File: src/rtl/ms_timer_pkg.sv
// ms_timer_pkg: shared state encoding and default widths for the millisecond timer
package ms_timer_pkg;
    typedef enum logic [1:0] {IDLE, RUN, HOLD} timer_state_t;
    localparam int TIMER_W_DEF = 16;
    localparam int EXP_W_DEF = 8;
endpackage

File: src/rtl/ms_timer_sat_counter.sv
// sat_counter: up-counter with synchronous clear that sticks at its maximum value
module sat_counter #(
    parameter int W = 8
) (
    input  logic         clk,
    input  logic         rst,
    input  logic         clr_i,
    input  logic         inc_i,
    output logic [W-1:0] count_o
);
    logic [W-1:0] count_q, count_d;
    // clear and increment together yield 1, so a zero-length interval counts its own expiry
    always_comb count_d = clr_i ? W'(inc_i) : (inc_i && count_q != '1) ? count_q + 1'b1 : count_q;
    // count register
    always_ff @(posedge clk) count_q <= rst ? '0 : count_d;
    assign count_o = count_q;
endmodule

File: src/rtl/ms_timer.sv
// ms_timer: millisecond countdown timer with one-shot/periodic modes, pause and abort
module ms_timer
    import ms_timer_pkg::*;
#(
    parameter int TIMER_W = TIMER_W_DEF,
    parameter int EXP_W = EXP_W_DEF
) (
    input  logic               clk,
    input  logic               rst,
    input  logic               ms_tick,
    input  logic               start,
    input  logic               stop,
    input  logic               pause,
    input  logic               periodic,
    input  logic [TIMER_W-1:0] load_val,
    output logic               busy,
    output logic               expired,
    output logic [TIMER_W-1:0] remaining,
    output logic [EXP_W-1:0]   exp_count
);
    timer_state_t state_q, state_d;
    logic [TIMER_W-1:0] rem_q, rem_d, reload_q, reload_d;
    logic per_q, per_d, exp_q, exp_d, clr, inc;
    // next-state logic; stop outranks start, which outranks a tick
    always_comb begin
        state_d = state_q;
        rem_d = rem_q;
        reload_d = reload_q;
        per_d = per_q;
        exp_d = 1'b0;
        clr = 1'b0;
        inc = 1'b0;
        if (stop) begin
            state_d = IDLE;
            rem_d = '0;
        end else if (start) begin
            rem_d = load_val;
            reload_d = load_val;
            per_d = periodic;
            clr = 1'b1;
            exp_d = load_val == '0;
            inc = load_val == '0;
            state_d = load_val == '0 ? IDLE : RUN;
        end else if (state_q == RUN) begin
            if (pause) begin
                state_d = HOLD;
            end else if (ms_tick) begin
                if (rem_q > TIMER_W'(1)) begin
                    rem_d = rem_q - 1'b1;
                end else begin
                    exp_d = 1'b1;
                    inc = 1'b1;
                    rem_d = per_q ? reload_q : '0;
                    state_d = per_q ? RUN : IDLE;
                end
            end
        end else if (state_q == HOLD && !pause) begin
            state_d = RUN;
        end
    end
    // state and data registers
    always_ff @(posedge clk) begin
        if (rst) begin
            state_q <= IDLE;
            rem_q <= '0;
            reload_q <= '0;
            per_q <= 1'b0;
            exp_q <= 1'b0;
        end else begin
            state_q <= state_d;
            rem_q <= rem_d;
            reload_q <= reload_d;
            per_q <= per_d;
            exp_q <= exp_d;
        end
    end
    sat_counter #(.W(EXP_W)) u_exp_cnt (
        .clk(clk),
        .rst(rst),
        .clr_i(clr),
        .inc_i(inc),
        .count_o(exp_count)
    );
    assign busy = state_q != IDLE;
    assign expired = exp_q;
    assign remaining = rem_q;
endmodule

File: config.mk
export PLATFORM = ihp-sg13g2
export DESIGN_NAME = ms_timer
export DESIGN_NICKNAME = d
export VERILOG_FILES = /design/src/rtl/ms_timer_pkg.sv /design/src/rtl/ms_timer_sat_counter.sv /design/src/rtl/ms_timer.sv
export SDC_FILE = /design/constraint.sdc
export NUM_CORES = 1
export LEC_CHECK = 0
export BUFFER_PORTS_ARGS = -buffer_cell sg13g2_buf_2
export CORE_ASPECT_RATIO = 1.2
export CORE_UTILIZATION = 49
export DETAILED_ROUTE_END_ITERATION = 16
export GPL_TIMING_DRIVEN = 0
export PLACE_DENSITY = 0.72
export SLEW_MARGIN = 20
export SYNTH_ARGS = -nofsm -noshare
export SYNTH_HDL_FRONTEND = slang
export SYNTH_SLANG_ARGS = --single-unit
File: constraint.sdc
create_clock -name clk -period 1.7 [get_ports clk]
set_input_delay 0.085 -clock clk [delete_from_list [all_inputs] [get_ports clk]]
set_output_delay 0.085 -clock clk [all_outputs]
set_load 0.005 [all_outputs]
==> out/metrics.csv, run 1 <==
stage,metric,value,unit
routing,vias per cell,6.111,
clock_tree,H-tree levels,3,
sta,Slew Limit Fails,0,
critical_path,Reg2Reg Setup Slack,0.11,ns
logic_synthesis,dominant cell type by area after synthesis,dfrbpq_1,
global_routing,vias in the first global route,2686,
critical_path,Setup crit end kind,register,
critical_path,Worst R2R End,remaining[12],
sta,Layout Skew,0.007317,ns
sta,Final Hold Viols,0,
clock_tree,clock root buffer master,buf_4,
hold_path,Hold Path End,per_q,
logic_synthesis,Synth cell types,29,
critical_path,worst r2r path cells,8,
clock_tree,Inserted Clock Buffers,9,
hold_path,hold depth,2,
pwr,LEAKAGE,244.2,nW
sta,Tcrit/Tclk final,93.65,%
clock_tree,clock-pin slew on the worst setup and hold paths,0.05,ns
die,row count,28,
logic_synthesis,Synth Flop Type,dfrbpq_1,
routing,Antenna Nets Post-Route,0,
critical_path,Critical Path Fanout Max,8,
logic_synthesis,Synth area leaders,"dfrbpq_1 (46%), o21ai_1 (6.5%), a22oi_1 (4.8%)",
placed_design,port bufs,48,
clock_tree,Clock Latency Late Sink,0.23,ns
pwr,Int Pwr,1.752,mW
logic_synthesis,register area share after synthesis,45.74,%
sta,hold_ws,0.02601,ns
critical_path,startpoint types,register,
logic_synthesis,Gate Count Post-Synth,321,
pwr,Psw,0.4347,mW
logic_synthesis,Seq cells post-synth,44,
layout,filler cell count in the final layout,543,
pwr,Pwr Density,379.4,mW/mm^2
status,status,"complete, no violations",
routing,routed len/inst,24.98,um
die,Initial Util,50.15,%
layout,nets@finish,463,
critical_path,CP Class,reg -> reg,
die,I/O pin cnt,49,
hold_path,hold_sp,rst,
flow_run,Max Cap Viol,0,
sta,Max Freq,628.1,MHz
critical_path,RR Startpoint,remaining[8],
logic_synthesis,top-count cell post-synth,dfrbpq_1,
logic_synthesis,Synth top cells by count,"dfrbpq_1 (44), o21ai_1 (34), inv_1 (31), nand2_1 (28), a21oi_1 (24)",
die,core box area,0.009399,mm^2
clock_tree,Clock Sink Count,44,
sta,total negative setup slack,0,ns
die,Tap Cells,0,
placed_design,gpl congestion,0.4882,
layout,Final Core Density,61.33,%
pwr,Switching Share,19.88,%
global_routing,first-pass GRT wire length,17280,um
global_routing,initial antenna violation count,0,
routing,DRT Wirelength,11040,um
layout,share of layout cells above drive strength 1,14.48,%
routing,drt drc,0,
sta,slew margin rel.,82.54,%
global_routing,Tot GR Track Use,8.731,%
global_routing,GR Overflow Total,0,
logic_synthesis,Mean Syn Cell Area,14.68,um^2
sta,RSZ-0062 raised after global routing,no,
placed_design,hpwl dp,8877,um
routing,DRT iter0 DRCs,196,
die,die area,0.01774,mm^2
logic_synthesis,synthesis warning total,1,
layout,# diodes,0,
sta,Least-Margin Pin Slew,0.4378,ns
global_routing,largest net degree at the start of global routing,9,
clock_tree,clock buffer depth,2,
critical_path,Critical Path AT,1.69,ns
die,Die Span X,124.5,um
routing,Pre-Repair DR Iteration Count,4,
hold_path,worst min path class,in -> reg,
pwr,Reg power frac,67.0,%
logic_synthesis,Yosys top cell area share,45.74,%
layout,Syn-to-layout area delta,22.29,%
sta,Tmin final,1.592,ns
sta,setup violators final,0,
sta,max-fanout violation count,0,
clock_tree,CTS tree,built,
pwr,clock network power share,20.1,%
die,Die Height,142.4,um
pwr,Peak VDD IR,5396,uV
pwr,Gate power share,12.9,%
critical_path,CP Data Required Time,1.80,ns
logic_synthesis,Mapped Area,0.004714,mm^2
routing,vias,2701,
state kept, by name, indices dropped and copies added, names as in the netlist:
signal	cells
u_exp_cnt.count_o	8
expired	1
remaining	16
reload_q	16
per_q	1
state_q	2
how the worst max path moves through the flow:
stage                     cells after the start          from  slack (ns)                    to
final                                         8  remaining[8]        0.11         remaining[12]
after global routing                          8  remaining[8]       0.005          remaining[5]
after CTS                                     5  remaining[4]        0.06         remaining[10]
after detailed placement                      8  remaining[4]        0.06          remaining[5]
after global placement                        5  remaining[4]        0.09         remaining[10]
after floorplan                               6  remaining[4]        0.43  u_exp_cnt.count_o[4]
power by group through the flow:
stage          Clock [mW]  Sequential [mW]  Combinational (mW)
6_report            0.440             1.47               0.281
5_1_grt             0.487             1.47               0.311
3_5_place_dp            0             1.48               0.263
4_1_cts             0.454             1.46               0.264
3_3_place_gp            0             1.48               0.251
2_1_floorplan           0             1.48               0.163
per-stage QoR:
step           setup slack, ns  cells  cell area [um^2]  total power, mW
2_1_floorplan           0.4287    364              5026            1.639
3_3_place_gp           0.08974    412              5461            1.732
3_5_place_dp           0.06262    425              5556            1.746
4_1_cts                0.05689    438              5708            2.181
5_1_grt               0.004629    442              5764            2.265
6_report                0.1080    442              5764            2.187
metal layers:
metal / wire [um] / track usage [%] / vias up / share of wire (%)
Metal5: 0 / 0 / - / 0
Metal4: 844 / 0.3826 / 0 / 7.6
Metal1: - / - / 1379 / -
Metal2: 5615 / 23.97 / 1204 / 51
Metal3: 4582 / 12.30 / 118 / 41
cells in the final DEF (no fill, tap or decap), drive strengths merged:
cell type  instances
nor2b              3
or4                4
nand3b             4
nor4              11
nand2             28
nor3              14
o21ai             34
dfrbpq            44
tiehi             44
nand3             15
xnor2              3
and4               2
and2              10
or3                1
a22oi             21
nand2b             5
and3               4
nor2              22
buf               86
nand4              8
inv               35
or2                4
a21oi             24
a21o               6
a221oi             3
mux2               7
area by class of cell:
cell class / count / area, um^2 / share of cell area [%]
buffer: 12 / 88.91 / 1.542
clock buffer: 9 / 130.6 / 2.266
clock inverter: 4 / 21.77 / 0.3777
inverter: 31 / 168.7 / 2.927
multi-input combinational: 233 / 2312 / 40.10
sequential: 44 / 2156 / 37.39
tie: 44 / 319.3 / 5.540
timing repair buffer: 65 / 567.9 / 9.852
what timing repair did:
| action | 4_1_cts | 5_1_grt |
|---|---|---|
| setup buffers | 0 | 4 |
| setup endpoints to repair | 0 | 19 |
| gates resized for setup | 0 | 3 |
| hold buffers | 0 | 0 |
logic make-up (layout without fill, tap and decap cells):
group	count (synthesis)	after routing	share of synthesized area (%)
and+or+nand+nor	135	135	26.49
AOI/OAI and AO/OA	88	88	18.54
DFF	44	44	45.74
buffers and inverters	43	121	5.467
muxes	7	7	2.695
xor gates and xnor gates	3	3	0.9239
other	1	44	0.1540
worst max-delay path: stages (launching register included):
cell      delay, ns
dfrbpq_1       0.23
nor4_1         0.23
and4_1         0.20
buf_1          0.13
buf_2          0.11
buf_1          0.17
nand4_1        0.16
a21o_1         0.13
a22oi_1        0.10
No activity file was read; power rests on OpenSTA's default activity.
==> run 2: changes to the inputs <==
Settings changed: CORE_MARGIN from default to 18.
==> run 2 against run 1 <==
Compared with the run above: register-to-register slack about the same; sequential cell count stayed put; wire length down 1.7%; critical path type unchanged.
==> out/metrics.csv, run 2 (same netlist as run 1, synthesis figures left out) <==
stage,metric,value,unit,change
sta,hold_ws,0.02297,ns,was 0.02601 ns
routing,DRT Wirelength,10850,um,"was 11,040 um"
global_routing,GR Overflow Total,0,,unchanged
clock_tree,clock-pin slew on the worst setup and hold paths,0.04,ns,was 0.05 ns
die,core box area,0.009449,mm^2,was 0.009399 mm^2
die,Initial Util,49.88,%,was 50.15%
sta,Tmin final,1.601,ns,was 1.592 ns
global_routing,largest net degree at the start of global routing,9,,unchanged
sta,Final Hold Viols,0,,unchanged
layout,# diodes,0,,unchanged
sta,Layout Skew,0.005635,ns,was 0.007317 ns
sta,Slew Limit Fails,0,,unchanged
pwr,LEAKAGE,245.6,nW,was 244.2 nW
die,Die Height,143.4,um,was 142.4 um
placed_design,port bufs,48,,unchanged
layout,Syn-to-layout area delta,21.86,%,was 22.29%
status,status,"complete, no violations",,unchanged
flow_run,Max Cap Viol,0,,unchanged
global_routing,initial antenna violation count,0,,unchanged
critical_path,CP Data Required Time,1.81,ns,was 1.80 ns
placed_design,Placed Area,0.005556,mm^2,unchanged
sta,max-fanout violation count,0,,unchanged
pwr,Pwr Density,378.3,mW/mm^2,was 379.4 mW/mm^2
routing,vias per cell,6.218,,was 6.111
hold_path,worst min path class,in -> reg,,unchanged
global_routing,first-pass GRT wire length,16830,um,"was 17,280 um"
routing,Antenna Nets Post-Route,0,,unchanged
pwr,Peak VDD IR,12510,uV,was 5396 uV
critical_path,Critical Path AT,1.71,ns,was 1.69 ns
clock_tree,Clock Latency Late Sink,0.23,ns,about the same
routing,drt drc,0,,unchanged
die,I/O pin cnt,49,,unchanged
die,Tap Cells,0,,unchanged
critical_path,CP Class,reg -> reg,,unchanged
clock_tree,H-tree levels,3,,unchanged
layout,nets@finish,461,,was 463
routing,vias,2736,,"was 2,701"
layout,filler cell count in the final layout,555,,was 543
layout,design area,0.005744,mm^2,was 0.005764 mm^2
placed_design,gpl congestion,0.4932,,was 0.4882
die,Die Span X,125.5,um,was 124.5 um
clock_tree,clock root buffer master,buf_4,,unchanged
global_routing,vias in the first global route,2638,,"was 2,686"
layout,share of layout cells above drive strength 1,14.09,%,was 14.48%
routing,DRT iter0 DRCs,239,,was 196
sta,Least-Margin Pin Slew,0.4764,ns,was 0.4378 ns
sta,setup violators final,0,,unchanged
critical_path,Critical Path Fanout Max,8,,unchanged
sta,slew margin rel.,81.00,%,was 82.54%
critical_path,startpoint types,register,,unchanged
sta,Max Freq,624.4,MHz,was 628.1 MHz
clock_tree,Clock Sink Count,44,,unchanged
layout,"leading cell type in the layout, fill and taps excluded",buf_2,,unchanged
layout,most frequent cells in the layout,"buf_2 (50), dfrbpq_1 (44), tiehi (44)",,unchanged
die,row count,28,,unchanged
clock_tree,CTS tree,built,,unchanged
pwr,total power,2.173,mW,was 2.187 mW
routing,Pre-Repair DR Iteration Count,4,,unchanged
layout,Register Area,0.002156,mm^2,unchanged
placed_design,hpwl dp,8768,um,was 8877 um
sta,Tcrit/Tclk final,94.20,%,was 93.65%
die,die area,0.01801,mm^2,was 0.01774 mm^2
clock_tree,clock buffer depth,2,,unchanged
clock_tree,Inserted Clock Buffers,9,,unchanged
layout,footprint of the multi-input gates,0.002304,mm^2,was 0.002312 mm^2
critical_path,Setup crit end kind,register,,unchanged
global_routing,Tot GR Track Use,8.626,%,was 8.731%
routing,routed len/inst,24.66,um,was 24.98 um
[run 2: changes by cell type in the layout (fill, tap and decap cells not counted)]
cell | before | now
buf_4 | 10 | 9
dlygate4sd3_1 | 0 | 1
nor3_2 | 1 | 0
nor3_1 | 13 | 14
buf_1 | 26 | 24
[run 2: what timing repair did]
item                       CTS  global route
setup buffers                0             1
gates resized for setup      0             2
hold endpoints to repair     0             1
hold buffers                 0             1
setup endpoints to repair    0            19
[run 2: through the flow]
step	std cells	worst slack, ns	utilization [%]	setup TNS [ns]
after global routing	440	-0.004918	60.79	-0.004918
after global placement	412	0.08078	57.80	0
final	440	0.09853	60.79	0
after CTS	438	0.05457	60.41	0
after floorplan	364	0.4287	-	0
after detailed placement	425	0.07175	58.79	0
[run 2: worst paths after layout]
kind                      from            to  slack (ns)  depth (start not counted)
setup / recovery  remaining[7]  remaining[5]         0.1                          8
hold / removal             rst         per_q        0.02                          2
setup reg to reg  remaining[7]  remaining[5]         0.1                          8
hold reg to reg    reload_q[0]  remaining[0]        0.30                          2
[run 2: worst max-delay path, stage by stage, from the launching register on]
cell and delay [ns]:
dfrbpq_1 0.23, nor4_2 0.25, and4_1 0.20, buf_1 0.13, buf_2 0.11, buf_1 0.17, mux2_1 0.20, o21ai_1 0.12
a21oi_1 0.08
[run 2: routing by layer]
layer | up-vias | routed length, um | global-route usage [%]
Metal1 | 1376 | - | -
Metal2 | 1212 | 5470 | 23.20
Metal3 | 144 | 4459 | 12.32
Metal4 | 4 | 884 | 0.6583
Metal5 | - | 37 | 0
[run 2: final cells by class]
class	instances	share of cell area [%]
tie	44	5.559
clock inverter	4	0.3790
sequential	44	37.52
multi-input combinational	233	40.11
buffer	12	1.548
clock buffer	9	2.274
inverter	31	2.937
timing repair buffer	63	9.665
[run 2: report_power, final]
group          internal (mW)  switching, mW
Combinational          0.103          0.170
Clock                  0.202          0.233
Sequential              1.44         0.0232
Total                   1.75          0.426
==> run 3: changes to the inputs <==
Settings changed: CTS_CLUSTER_DIAMETER from default to 50, MAX_ROUTING_LAYER from default to Metal4.
==> run 3 against run 2 <==
Compared with the run above: core utilization is the same; final area unchanged; sequential cell count stayed put.
==> out/metrics.csv, run 3 (same netlist as run 1, synthesis figures left out) <==
stage,metric,value,unit,change
sta,Final Hold Viols,0,,unchanged
routing,drt drc,0,,unchanged
layout,nets@finish,461,,unchanged
global_routing,Tot GR Track Use,12.09,%,was 8.626%
layout,most frequent cells in the layout,"buf_2 (50), dfrbpq_1 (44), tiehi (44)",,unchanged
critical_path,RR Startpoint,remaining[7],,unchanged
placed_design,placed cell count,425,,unchanged
routing,Antenna Nets Post-Route,0,,unchanged
placed_design,port bufs,48,,unchanged
sta,Least-Margin Pin Slew,0.4918,ns,was 0.4764 ns
global_routing,vias in the first global route,2654,,"was 2,638"
sta,setup violators final,0,,unchanged
sta,hold_ws,0.02204,ns,was 0.02297 ns
pwr,Psw,0.4271,mW,was 0.4260 mW
die,row count,28,,unchanged
pwr,Switching Share,19.64,%,was 19.60%
sta,total negative setup slack,0,ns,unchanged
clock_tree,clock buffer depth,2,,unchanged
critical_path,Slowest Stage Delay on Critical Path,0.25,ns,about the same
clock_tree,Inserted Clock Buffers,9,,unchanged
pwr,Int Pwr,1.747,mW,about the same
routing,DRT Wirelength,10870,um,"was 10,850 um"
clock_tree,clock-pin slew on the worst setup and hold paths,0.05,ns,was 0.04 ns
sta,max-fanout violation count,0,,unchanged
critical_path,CP Class,reg -> reg,,unchanged
die,die area,0.01801,mm^2,unchanged
sta,Max Freq,628.1,MHz,was 624.4 MHz
layout,# diodes,0,,unchanged
hold_path,hold depth,2,,unchanged
die,Tap Cells,0,,unchanged
critical_path,worst r2r path cells,8,,unchanged
sta,slew margin rel.,80.38,%,was 81.00%
pwr,clock network power share,20.0,%,about the same
global_routing,GR Overflow Total,0,,unchanged
global_routing,largest net degree at the start of global routing,9,,unchanged
sta,Tcrit/Tclk final,93.65,%,was 94.20%
routing,vias per cell,6.198,,was 6.218
critical_path,CP Data Required Time,1.81,ns,about the same
die,I/O pin cnt,49,,unchanged
critical_path,Reg2Reg Setup Slack,0.11,ns,was 0.1 ns
pwr,Peak VDD IR,12670,uV,"was 12,510 uV"
hold_path,Hold Path End,reload_q[14],,was per_q
critical_path,"Max stage delay cell, worst path",nor4_2,,unchanged
sta,Layout Skew,0.005293,ns,was 0.005635 ns
global_routing,initial antenna violation count,0,,unchanged
flow_run,Max Cap Viol,0,,unchanged
critical_path,Worst R2R End,remaining[5],,unchanged
pwr,Reg power frac,67.4,%,about the same
global_routing,first-pass GRT wire length,16840,um,"was 16,830 um"
die,Die Height,143.4,um,unchanged
clock_tree,Clock Sink Count,44,,unchanged
clock_tree,Clock Latency Late Sink,0.23,ns,about the same
critical_path,Critical Path AT,1.70,ns,was 1.71 ns
critical_path,Critical Path Fanout Max,8,,unchanged
clock_tree,clock root buffer master,buf_4,,unchanged
pwr,Pwr Density,378.5,mW/mm^2,was 378.3 mW/mm^2
critical_path,"Critical Path, Cell by Cell","nor4_2, and4_1, buf_1, buf_2, buf_1, mux2_1, o21ai_1, a21oi_1",,unchanged
die,core box area,0.009449,mm^2,unchanged
critical_path,Setup crit end kind,register,,unchanged
clock_tree,CTS tree,built,,unchanged
sta,Tmin final,1.592,ns,was 1.601 ns
routing,Pre-Repair DR Iteration Count,4,,unchanged
routing,DRT iter0 DRCs,170,,was 239
hold_path,hold_sp,rst,,unchanged
hold_path,worst min path class,in -> reg,,unchanged
critical_path,startpoint types,register,,unchanged
pwr,LEAKAGE,245.6,nW,unchanged
placed_design,Setup WS pre-CTS,0.07175,ns,unchanged
placed_design,gpl congestion,0.6111,,was 0.4932
pwr,Gate power share,12.6,%,about the same
layout,"leading cell type in the layout, fill and taps excluded",buf_2,,unchanged
layout,Syn-to-layout area delta,21.86,%,unchanged
layout,share of layout cells above drive strength 1,14.09,%,unchanged
sta,Slew Limit Fails,0,,unchanged
placed_design,hpwl dp,8768,um,unchanged
critical_path,CP dominant cell by count,buf_1,,unchanged
layout,fin cells,440,,unchanged
routing,vias,2727,,"was 2,736"
die,Initial Util,49.88,%,unchanged
sta,Final WS setup,0.1080,ns,was 0.09853 ns
layout,Final Core Density,60.79,%,unchanged
status,status,"complete, no violations",,unchanged
routing,routed len/inst,24.71,um,was 24.66 um
die,Die Span X,125.5,um,unchanged
clock_tree,H-tree levels,3,,unchanged
run 3: cell counts in the layout (fill, tap and decap cells not counted):
No cell type changed its count.
run 3: repair_timing:
item / CTS / global route
setup buffers: 0 / 1
endpoints found under the hold margin: 0 / 1
hold buffers: 0 / 1
endpoints found under the setup margin: 0 / 19
gates resized for setup: 0 / 2
run 3: worst max-delay path by stage:
stage                       from              endpoint  slack, ns  cells past startpoint
floorplan           remaining[4]  u_exp_cnt.count_o[4]       0.43                      6
global placement    remaining[4]         remaining[10]       0.08                      5
detailed placement  remaining[4]          remaining[7]       0.07                      8
CTS                 remaining[4]          remaining[7]       0.05                      8
global route        remaining[7]          remaining[5]      -0.01                      8
finish              remaining[7]          remaining[5]       0.11                      8
run 3: metal layers:
layer	vias to the layer above	wire [um]	global-route usage, %
Metal1	1373	-	-
Metal3	153	4507	12.32
Metal4	0	1061	0.6583
Metal2	1201	5301	23.20
Metal5	-	0	-
run 3: final cells by class:
cell class	instances	area, um^2
fill	555	3705
tie	44	319.3
inverter	31	168.7
clock inverter	4	21.77
clock buffer	9	130.6
sequential	44	2156
timing repair buffer	63	555.2
multi-input combinational	233	2304
buffer	12	88.91
run 3: stage by stage:
| step | power [mW] | area (um^2) |
|---|---|---|
| detailed placement | 1.745 | 5556 |
| global placement | 1.732 | 5461 |
| floorplan | 1.639 | 5026 |
| CTS | 2.180 | 5708 |
| global route | 2.263 | 5744 |
| finish | 2.174 | 5744 |
run 3: worst max-delay path: cells and delay by family (launching register included):
family | cells | cell delay [ns]
AND/OR/NAND/NOR | 2 | 0.45
buffers and inverters | 3 | 0.40
flip-flops | 1 | 0.23
multiplexers | 1 | 0.20
AO/OA/AOI/OAI | 2 | 0.19
run 3: power groups by stage:
stage                     sequential [mW]  clock (mW)  combinational [mW]
after floorplan                      1.48           0               0.163
after global placement               1.48           0               0.251
after detailed placement             1.48           0               0.262
after CTS                            1.46       0.453               0.263
after global routing                 1.47       0.495               0.300
final                                1.47       0.435               0.273
